File: config.mk
export PLATFORM = asap7
export DESIGN_NAME = fetch_sequencer
export DESIGN_NICKNAME = d
export VERILOG_FILES = /design/src/rtl/fetch_sequencer_pkg.sv /design/src/rtl/fetch_target_gen.sv /design/src/rtl/fetch_sequencer.sv
export SDC_FILE = /design/constraint.sdc
export NUM_CORES = 1
export LEC_CHECK = 0
export BUFFER_PORTS_ARGS = -buffer_cell BUFx2_ASAP7_75t_R
export CAP_MARGIN = 20
export CORE_ASPECT_RATIO = 1.75
export CORE_MARGIN = 1
export CORE_UTILIZATION = 50
export CORNER = BC
export DETAILED_ROUTE_END_ITERATION = 8
export GPL_TIMING_DRIVEN = 0
export MAX_ROUTING_LAYER = M5
export PLACE_DENSITY_LB_ADDON = 0.1
export SETUP_SLACK_MARGIN = 15.0
export SLEW_MARGIN = 5
export SYNTH_ARGS = -nofsm -noshare
export SYNTH_HDL_FRONTEND = slang
export SYNTH_SLANG_ARGS = --single-unit
File: constraint.sdc
# times in ps, capacitances in fF
create_clock -name clk -period 241 [get_ports clk]
set_input_delay 24.1 -clock clk [delete_from_list [all_inputs] [get_ports clk]]
set_output_delay 24.1 -clock clk [all_outputs]
set_load 0.5 [all_outputs]
File: src/rtl/fetch_sequencer_pkg.sv
// Shared types and constants for the fetch sequencer and its target generator.
package fetch_sequencer_pkg;

    typedef enum logic [1:0] {
        IDLE  = 2'd0,
        RUN   = 2'd1,
        FLUSH = 2'd2,
        HALT  = 2'd3
    } fetch_state_e;

    localparam int kFetchResetPc = 0;

endpackage

File: src/rtl/fetch_target_gen.sv
// Combinational redirect decision and target address for branches and JALR.
module fetch_target_gen
    import fetch_sequencer_pkg::*;
#(
    parameter int IMEM_ADDR_W = 10,
    parameter int BR_OFF_W    = 8
) (
    input  logic                   stall_i,
    input  logic                   branch_i,
    input  logic                   jump_now_i,
    input  logic                   jalr_i,
    input  logic [IMEM_ADDR_W-1:0] branch_base_i,
    input  logic [BR_OFF_W-1:0]    branch_off_i,
    input  logic [31:0]            jalr_target_i,
    output logic                   redirect_o,
    output logic [IMEM_ADDR_W-1:0] target_o
);

    function automatic logic [IMEM_ADDR_W-1:0] sext_off(input logic signed [BR_OFF_W-1:0] off);
        logic signed [IMEM_ADDR_W-1:0] ext;
        ext = IMEM_ADDR_W'(off);
        return ext;
    endfunction

    logic [IMEM_ADDR_W-1:0] br_target_d;
    logic                   unused_jalr_hi;

    // Only the word-address bits of the ALU result are meaningful to I-mem.
    assign unused_jalr_hi = ^jalr_target_i[31:IMEM_ADDR_W];

    assign br_target_d = branch_base_i + sext_off(branch_off_i);
    assign target_o    = jalr_i ? jalr_target_i[IMEM_ADDR_W-1:0] : br_target_d;
    assign redirect_o  = !stall_i && ((branch_i && jump_now_i) || jalr_i);

endmodule

File: src/rtl/fetch_sequencer.sv
// PC generator and fetch-control FSM; FETCH_REDIRECT_CNT_EN adds a redirect counter output.
module fetch_sequencer
    import fetch_sequencer_pkg::*;
#(
    parameter int IMEM_ADDR_W = 10,
    parameter int BR_OFF_W    = 8
) (
    input  logic                   clk,
    input  logic                   n_reset,
    input  logic                   start_i,
    input  logic [IMEM_ADDR_W-1:0] start_pc_i,
    input  logic                   halt_i,
    input  logic                   stall_i,
    input  logic                   jump_now_i,
    input  logic                   branch_i,
    input  logic [IMEM_ADDR_W-1:0] branch_base_i,
    input  logic [BR_OFF_W-1:0]    branch_off_i,
    input  logic                   jalr_i,
    input  logic [31:0]            jalr_target_i,
    output logic [IMEM_ADDR_W-1:0] pc_o,
    output logic                   fetch_valid_o,
    output logic                   flush_o,
    output logic [1:0]             state_o
`ifdef FETCH_REDIRECT_CNT_EN
    ,
    output logic [31:0]            redirect_cnt_o
`endif
);

    fetch_state_e           state_q;
    logic [IMEM_ADDR_W-1:0] pc_q;
    logic [IMEM_ADDR_W-1:0] pc_inc_d;
    logic                   valid_q;
    logic                   redirect_d;
    logic [IMEM_ADDR_W-1:0] target_d;
`ifdef FETCH_REDIRECT_CNT_EN
    logic [31:0]            cnt_q;
`endif

    fetch_target_gen #(
        .IMEM_ADDR_W (IMEM_ADDR_W),
        .BR_OFF_W    (BR_OFF_W)
    ) u_target_gen (
        .stall_i       (stall_i),
        .branch_i      (branch_i),
        .jump_now_i    (jump_now_i),
        .jalr_i        (jalr_i),
        .branch_base_i (branch_base_i),
        .branch_off_i  (branch_off_i),
        .jalr_target_i (jalr_target_i),
        .redirect_o    (redirect_d),
        .target_o      (target_d)
    );

    assign pc_inc_d = pc_q + 1'b1;

    // Halt outranks a redirect, so the squash only fires when the redirect is accepted.
    assign flush_o = n_reset && (state_q == RUN) && !halt_i && redirect_d;

    always_ff @(posedge clk) begin
        if (!n_reset) begin
            state_q <= IDLE;
            pc_q    <= IMEM_ADDR_W'(kFetchResetPc);
            valid_q <= 1'b0;
`ifdef FETCH_REDIRECT_CNT_EN
            cnt_q   <= 32'd0;
`endif
        end else begin
            case (state_q)
                IDLE, HALT: begin
                    if (start_i) begin
                        pc_q    <= start_pc_i;
                        valid_q <= 1'b1;
                        state_q <= RUN;
                    end else begin
                        valid_q <= 1'b0;
                    end
                end
                RUN: begin
                    if (halt_i) begin
                        valid_q <= 1'b0;
                        state_q <= HALT;
                    end else if (redirect_d) begin
                        pc_q    <= target_d;
                        valid_q <= 1'b0;
                        state_q <= FLUSH;
`ifdef FETCH_REDIRECT_CNT_EN
                        cnt_q   <= cnt_q + 32'd1;
`endif
                    end else if (!stall_i) begin
                        pc_q    <= pc_inc_d;
                        valid_q <= 1'b1;
                    end
                end
                FLUSH: begin
                    if (halt_i) begin
                        valid_q <= 1'b0;
                        state_q <= HALT;
                    end else begin
                        pc_q    <= pc_inc_d;
                        valid_q <= 1'b1;
                        state_q <= RUN;
                    end
                end
                default: begin
                    valid_q <= 1'b0;
                    state_q <= IDLE;
                end
            endcase
        end
    end

    assign pc_o          = pc_q;
    assign fetch_valid_o = valid_q;
    assign state_o       = state_q;
`ifdef FETCH_REDIRECT_CNT_EN
    assign redirect_cnt_o = cnt_q;
`endif

endmodule

==> results of run 1 <==
## report_power, final
part | total, mW | leakage, nW | switching (mW) | internal, mW
registers | 0.106 | 2.10 | 0.0105 | 0.0959
clock network | 0.0508 | 0.174 | 0.0287 | 0.0221
logic | 0.190 | 17.1 | 0.0816 | 0.108
total | 0.347 | 19.4 | 0.121 | 0.226
## registers in the layout, summed over array words and instances (netlist names)
name           count
state_o            2
fetch_valid_o      1
pc_o              10
## worst paths after layout
check,startpoint,endpoint,depth (start not counted)
min reg2reg,fetch_valid_o,fetch_valid_o,2
min,n_reset,pc_o[0],3
max reg2reg,pc_o[3],pc_o[9],7
max,pc_o[3],pc_o[9],7
## final cells by class
type	count	area (µm²)
well taps	66	1.92
inverters	21	1.02
multi-input cells	163	18.5
clock buffers	4	0.292
fillers	304	15.7
plain buffers	7	0.671
flip-flops and latches	13	3.79
repair buffers	59	4.33
## worst min-delay path: stages
cell	delay (ps)
BUFx2	15
OA21x2	13
OA21x2	11
## cell usage in the layout (no fill, tap or decap), types with 4 or more instances in the layout
cell | netlist | layout
NAND2x1 | 9 | 9
OR4x1 | 6 | 6
OA211x2 | 10 | 10
AO22x1 | 4 | 4
AND2x2 | 12 | 12
INVx1 | 17 | 17
NOR2x1 | 4 | 4
AND3x1 | 6 | 6
XNOR2x2 | 11 | 11
OA21x2 | 19 | 19
DFFHQNx1 | 13 | 13
AO222x2 | 5 | 5
OR2x2 | 9 | 9
AO21x1 | 16 | 16
BUFx2 | 4 | 65
AO221x1 | 6 | 6
XOR2x2 | 6 | 6
OR3x1 | 14 | 14
## stage by stage
step | utilization (%) | cells | worst slack (ps)
floorplan | - | 204 | 21.4
finish | 66.0 | 333 | 20.6
detailed placement | 65.0 | 327 | 10.9
global route | 66.0 | 333 | 16.0
CTS | 65.6 | 331 | 16.5
global placement | 65.0 | 327 | 11.9
## cells by family after synthesis
kind of cell	after synthesis	share of synthesized area (%)
fa+ha+maj	2	1.40
buf+inv	28	7.06
compound gates	77	38.5
simple gates	66	25.1
flops	13	15.8
xor+xnor	18	12.1
## per-layer routing
layer / part of all wire, % / wire length, µm
M4: 6.5 / 34
M6: 0 / 0
M2: 33 / 175
M7: 0 / 0
M3: 54 / 286
M5: 5.5 / 29
==> out/metrics.yaml, run 1 <==
grt_pass1_wl_um: 868
antenna_cells: 0
port_buffers: 57
die-width_um: 7.23
cts_buffer_depth: 2
cp-start-kind: "flip-flop"
clock-sinks: 13
viasPerCell: 6.43
rows: 33
fmax_ghz: 4.54
worst-setup-path-type: "flip-flop to flip-flop"
critPathBufInv: 1
yosysMostFrequentCell: "OA21x2"
synth_seq_cells: 13
worst_setup_path_end_kind: "flip-flop"
placed_area_um2: 30.0
min_period_ps: 220
h-tree-depth: 1
yosysWarnings: 1
tns_ps: 0
drive_gt1_share_pct: 58.1
rrSetupSlack_ps: 21
area_growth_pct: 27.3
hpwl_um: 453
setup_viol: 0
slew_headroom_pct: 83.7
cts_tree: "done"
rsz0062_at_grt: "false"
drt-wirelength-per-cell_um: 1.58
leakagePower_nw: 19.4
worstPathRequired_ps: 273
max-cap-violations: 0
syn_nets: 273
worstMarginPinSlew_ps: 52.3
cp_cell_sequence: "OR4x1 -> BUFx6f -> OR3x1 -> XNOR2x1 -> AO222x2 -> OA221x2 -> OA211x2"
ir_worst_vdd_mv: 4.56
ys_seq_area_share_pct: 15.8
nNetsFinal: 337
m4_usage_pct: 1.70
gp_congestion: 0.534
core_um2: 46.2
yosysUniqueCellTypes: 40
synthTopCellsByCount: "OA21x2 (19), INVx1 (17), AO21x1 (16)"
cts_buffers: 3
top_usage_layer: "M3"
power_density_nw_per_um2: 11400
cts_resized: 0
via_count: 2141
drtAntennaViolNets: 0
cts_root_buf: "BUFx2"
stdcell_area_um2: 30.5
syn_area_per_cell_um2: 0.117
slowest_delay_ps: 44
netlist_area_um2: 23.9
io_pins: 82
fin_worst_hold_slack_ps: 19.3
clk_pin_slew_ps: 18
power.total_mw: 0.347
grt_pass1_vias: 2135
hold_buffers: 0
grt_util_m3_pct: 19.2
initial_core_util_pct: 51.8
synth_top_area_share_pct: 15.8
critical-path-top-delay-family: "compound AO/OA/AOI/OAI gates"
grt_max_degree: 11
dr.pass1.iters: 2
wirelength_um: 525
grt_usage_pct: 10.6
dieArea_um2: 80.6
route.detailed.drc: 0
overflow: 0
ys.flop_type: "DFFHQNx1"
yosysTopAreaCell: "DFFHQNx1"
post-route-period-util_pct: 91.4
synth_area_leaders: "DFFHQNx1 (16%), OA21x2 (8.1%), XNOR2x2 (7.4%)"
status: "completed"
finalHoldViolCount: 0
async_flop_share_pct: 0
synthCells: 204
slew_viol_final: 0
min_path_type: "input port to flip-flop"
m2_usage_pct: 15.0
cp_slowest_cell: "DFFHQNx1"
fin_skew_ps: 2.87
postCtsSetupRepairBufs: 0
drtIter0Drc: 40
clk_latency_ps: 32
crit_arrival_ps: 252
die_h_um: 11.2
cp_max_fo: 7
Power figures use the tool's default switching activity.
==> inputs of run 2 (changes only) <==
==> constraint.sdc (replaced) <==
# times in ps, capacitances in fF
create_clock -name clk -period 241 [get_ports clk]
set_input_delay 0 -clock clk [delete_from_list [all_inputs] [get_ports clk]]
set_output_delay 0 -clock clk [all_outputs]
set_load 0.5 [all_outputs]
==> out/metrics.yaml, run 2 (synthesis results as in run 1) <==
drt-wirelength-per-cell_um: 1.56  # -1.3%
core_um2: 46.2  # unchanged
overflow: 0  # unchanged
drtIter0Drc: 31  # -23%
dp_slack_ps: 10.9  # unchanged
cp_cell_sequence: "OR4x1 -> BUFx6f -> OR3x1 -> XNOR2x1 -> AO222x2 -> OA221x2 -> OA211x2"
die_h_um: 11.2  # unchanged
power.switching_mw: 0.121  # -0.17%
fillerInstances: 299  # -1.6%
wl_m3_um: 286  # unchanged
route.detailed.drc: 0  # unchanged
cts_tree: "done"
io_pins: 82  # unchanged
mostFrequentLayoutCells: "BUFx2 (72), OA21x2 (19), INVx1 (17)"
cp-start-kind: "flip-flop"
ir_worst_vdd_mv: 4.55  # -0.13%
worstPathRequired_ps: 272  # about the same
gp_congestion: 0.534  # unchanged
dieArea_um2: 80.6  # unchanged
h-tree-depth: 1  # unchanged
post-route-period-util_pct: 91.6  # +0.12 points
fmax_ghz: 4.53  # -0.13%
initial_core_util_pct: 51.8  # unchanged
clk_pin_slew_ps: 18  # about the same
hpwl_um: 453  # unchanged
finalHoldViolCount: 0  # unchanged
fin_worst_hold_slack_ps: 0.436  # -18.9 ps
fin_skew_ps: 2.54  # -0.324 ps
p_clk_share_pct: 14.4  # -0.2 points
layout.cells.most_common: "BUFx2"
clock-sinks: 13  # unchanged
slowest_delay_ps: 44  # about the same
cts_root_buf: "BUFx2"
cp_slowest_cell: "DFFHQNx1"
worstMarginPinSlew_ps: 53.6  # +1.30 ps
setup_viol: 0  # unchanged
die-width_um: 7.23  # unchanged
cts_buffers: 3  # unchanged
critPathBufInv: 1  # unchanged
p_int_mw: 0.228  # +0.84%
crit_arrival_ps: 252  # about the same
status: "completed"
area_growth_pct: 29.5
leakagePower_nw: 19.7  # +1.6%
slew_headroom_pct: 83.3  # -0.40 points
wl_m4_um: 31  # -8.8%
wirelength_um: 529  # +0.76%
grt_max_degree: 11  # unchanged
viasPerCell: 6.31  # -1.9%
cts_resized: 0  # unchanged
min_path_type: "input port to flip-flop"
antenna_cells: 0  # unchanged
wl_m2_um: 181  # +3.4%
multi_input_area_um2: 18.5  # unchanged
max-cap-violations: 0  # unchanged
slew_viol_final: 0  # unchanged
clk_latency_ps: 31  # about the same
grt_pass1_wl_um: 877  # +1.0%
dr.pass1.iters: 4  # +2
largest_register_ff_count: 10  # unchanged
critical-path-top-delay-family: "compound AO/OA/AOI/OAI gates"
cts_buffer_depth: 2  # unchanged
via_count: 2145  # +0.19%
worst-setup-path-type: "flip-flop to flip-flop"
power_density_nw_per_um2: 11300  # -1.2%
tns_ps: 0  # unchanged
port_buffers: 57  # unchanged
switching_share_pct: 34.6  # -0.23 points
worst_setup_path_end_kind: "flip-flop"
grt_usage_pct: 10.7  # +0.058 points
min_period_ps: 221  # +0.298 ps
sequentialPowerShare_pct: 30.5  # -0.2 points
rsz0062_at_grt: "false"
drive_gt1_share_pct: 59.1  # +1.1 points
p_comb_share_pct: 55.1  # +0.4 points
cp_max_fo: 7  # unchanged
nNetsFinal: 344  # +2.1%
drtAntennaViolNets: 0  # unchanged
seq_area_um2: 3.79  # unchanged
fin_ws_ps: 20.3  # -0.298 ps
grt_pass1_vias: 2166  # +1.5%
rows: 33  # unchanged
-- run 2: changes by cell type in the layout (fill, tap and decap cells not counted) --
cell,before,now
BUFx2,65,72
-- run 2: layer usage --
layer | part of all wire [%] | global-route usage, % | vias up
M1 | - | - | 894
M2 | 34 | 15.2 | 1123
M3 | 54 | 19.4 | 96
M4 | 5.9 | 1.43 | 32
M5 | 5.5 | 3.05 | 0
M6 | 0 | - | 0
M7 | 0 | - | -
-- run 2: what timing repair did --
action / in CTS / in global routing
endpoints found under the hold margin: 6 / 1
hold buffers: 6 / 1
setup buffers: 0 / 2
endpoints found under the setup margin: 0 / 1
-- run 2: worst register-to-register path, delay by kind of cell, from the launching register on --
family,cells,stage delay [ps]
AO/OA/AOI/OAI,3,85
AND/OR/NAND/NOR,2,59
buffers and inverters,1,16
flip-flops,1,44
XOR/XNOR,1,18
-- run 2: through the flow --
stage	total power, mW	util (%)	instances	area, µm²
2_1_floorplan	0.251	-	204	23.9
4_1_cts	0.347	66.6	337	30.7
3_5_place_dp	0.297	65.0	327	30.0
5_1_grt	0.360	67.1	340	31.0
3_3_place_gp	0.296	65.0	327	30.0
6_report	0.349	67.1	340	31.0
-- run 2: power groups by stage --
stage	logic, mW	registers (mW)	clock network (mW)
after floorplan	0.142	0.109	0
after global placement	0.186	0.110	0
after detailed placement	0.187	0.110	0
after CTS	0.189	0.108	0.0502
after global routing	0.201	0.107	0.0524
final	0.192	0.107	0.0501
-- run 2: final timing paths --
check / startpoint / end / slack [ps] / depth (start not counted)
max reg2reg: pc_o[3] / pc_o[9] / 20 / 7
min reg2reg: fetch_valid_o / fetch_valid_o / 55 / 2
max: pc_o[3] / pc_o[9] / 20 / 7
min: start_pc_i[4] / pc_o[4] / 0.4 / 3
-- run 2: cell type report --
| type | instances | area share [%] |
|---|---|---|
| plain buffers | 7 | 2.16 |
| clock buffers | 4 | 0.941 |
| inverters | 21 | 3.29 |
| multi-input cells | 163 | 59.5 |
| flip-flops and latches | 13 | 12.2 |
| well taps | 66 | 6.21 |
| repair buffers | 66 | 15.6 |
==> inputs of run 3 (changes only) <==
- CORE_UTILIZATION: 50 -> 53
- clock period: 241 -> 270 ps (I/O delays scaled with it)
==> out/metrics.yaml, run 3 (synthesis results as in run 1) <==
worst_setup_path_end_kind: "flip-flop"
cts_root_buf: "BUFx2"
drt-wirelength-per-cell_um: 1.57  # +0.62%
dp_slack_ps: 41.0  # +30.1 ps
grt_usage_pct: 10.9  # +0.23 points
h-tree-depth: 1  # unchanged
io_pins: 82  # unchanged
fin_skew_ps: 2.24  # -0.300 ps
drtIter0Drc: 53  # +71%
ir_worst_vdd_mv: 5.56  # +22%
clk_pin_slew_ps: 20  # +2 ps
rows: 32  # -3.0%
finalHoldViolCount: 0  # unchanged
overflow: 0  # unchanged
largest_register_ff_count: 10  # unchanged
clock-sinks: 13  # unchanged
wl_m2_um: 168  # -7.2%
fillerInstances: 264  # -12%
grt_pass1_wl_um: 871  # -0.68%
worstHoldPathCells: 3  # unchanged
area_growth_pct: 29.2
cp_cell_sequence: "OR4x1 -> BUFx6f -> OR3x1 -> XNOR2x1 -> AO222x2 -> OA221x2 -> OA211x2"
holdCritStartpoint: "start_i"
r2r-start: "pc_o[0]"
viasPerCell: 6.45  # +2.3%
nNetsFinal: 342  # -0.58%
fin_ws_ps: 44.3  # +24.0 ps
post-route-period-util_pct: 83.6  # -8.0 points
grt_pass1_vias: 2125  # -1.9%
postCtsSetupRepairBufs: 0  # unchanged
min_path_type: "input port to flip-flop"
hpwl_um: 453  # about the same
min_period_ps: 226  # +5.00 ps
cp_max_fo: 7  # unchanged
port_buffers: 57  # unchanged
drtAntennaViolNets: 0  # unchanged
seq_area_um2: 3.79  # unchanged
wl_m4_um: 34  # +9.7%
leakagePower_nw: 19.7  # -0.22%
cts_resized: 0  # unchanged
die-width_um: 7.08  # -2.1%
crit_arrival_ps: 256  # +4 ps
die_h_um: 10.9  # -2.4%
worstReg2RegEnd: "pc_o[9]"
dieArea_um2: 77.1  # -4.4%
fin_worst_hold_slack_ps: 1.92  # +1.48 ps
cp-start-kind: "flip-flop"
tns_ps: 0  # unchanged
layout.cells.most_common: "BUFx2"
gp_congestion: 0.546  # +2.4%
min_to: "state_o[0]"
worstPathRequired_ps: 301  # +28 ps
worstRegToRegCells: 7  # unchanged
power_density_nw_per_um2: 10700  # -4.8%
cp_slowest_cell: "DFFHQNx1"
cts_buffers: 3  # unchanged
multi_input_area_um2: 18.5  # unchanged
cts_buffer_depth: 2  # unchanged
rrSetupSlack_ps: 44  # +24 ps
fmax_ghz: 4.43  # -2.2%
route.detailed.drc: 0  # unchanged
drive_gt1_share_pct: 58.8  # -0.30 points
hold_buffers: 7  # +1
rsz0062_at_grt: "false"
grt_max_degree: 11  # unchanged
slowest_delay_ps: 48  # +4 ps
wirelength_um: 526  # -0.57%
via_count: 2168  # +1.1%
status: "completed"
wl_m3_um: 294  # +2.8%
worst-setup-path-type: "flip-flop to flip-flop"
slew_viol_final: 0  # unchanged
max-cap-violations: 0  # unchanged
cts_tree: "done"
dr.pass1.iters: 3  # -1
slew_headroom_pct: 84.5  # +1.2 points
clk_latency_ps: 31  # about the same
mostFrequentLayoutCells: "BUFx2 (71), OA21x2 (19), INVx1 (17)"
setup_viol: 0  # unchanged
antenna_cells: 0  # unchanged
worstMarginPinSlew_ps: 49.7  # -3.88 ps
initial_core_util_pct: 55.2  # +3.3 points
core_um2: 43.4  # -6.1%
-- run 3: cell types whose count changed in the layout (fill, tap and decap cells not counted) --
| cell | change |
|---|---|
| BUFx3 | -2 |
| BUFx12 | +1 |
| BUFx2 | -1 |
-- run 3: per-stage QoR --
step                cell area (µm²)  utilization, %  total power [mW]  std cells
floorplan                      23.9               -             0.224        204
global placement               30.0            69.1             0.264        325
detailed placement             30.0            69.1             0.265        325
CTS                            30.9            71.3             0.332        336
global route                   30.9            71.3             0.341        336
finish                         30.9            71.3             0.331        336
-- run 3: final cells by class --
type	instances	share of cell area (%)
Inverter	21	3.30
Multi-Input combinational cell	163	59.7
Tap cell	64	6.03
Sequential cell	13	12.3
Clock buffer	4	1.46
Buffer	7	2.17
Timing Repair Buffer	64	15.1
-- run 3: worst max-delay path by stage --
stage,cells past startpoint,endpoint,start
after global routing,7,pc_o[9],pc_o[0]
after global placement,7,pc_o[9],pc_o[0]
after detailed placement,7,pc_o[9],pc_o[0]
after floorplan,7,pc_o[9],pc_o[0]
after CTS,7,pc_o[9],pc_o[0]
final,7,pc_o[9],pc_o[0]
-- run 3: per-layer routing --
layer	global-route usage [%]	part of all wire (%)
M2	15.2	32
M3	19.8	56
M4	1.20	6.5
M5	3.66	5.5
M6	-	0
M7	-	0
-- run 3: power breakdown --
group          internal (mW)  switching [mW]  total, mW
Clock                 0.0399          0.0263     0.0662
Combinational         0.0972          0.0720      0.169
Sequential            0.0855          0.0103     0.0959
Total                  0.223           0.109      0.331
-- run 3: critical path, delay by kind of cell (launching register included) --
family,cells,cell delay (ps)
buf+inv,1,16
simple gates,2,57
compound gates,3,84
xor+xnor,1,17
flops,1,48
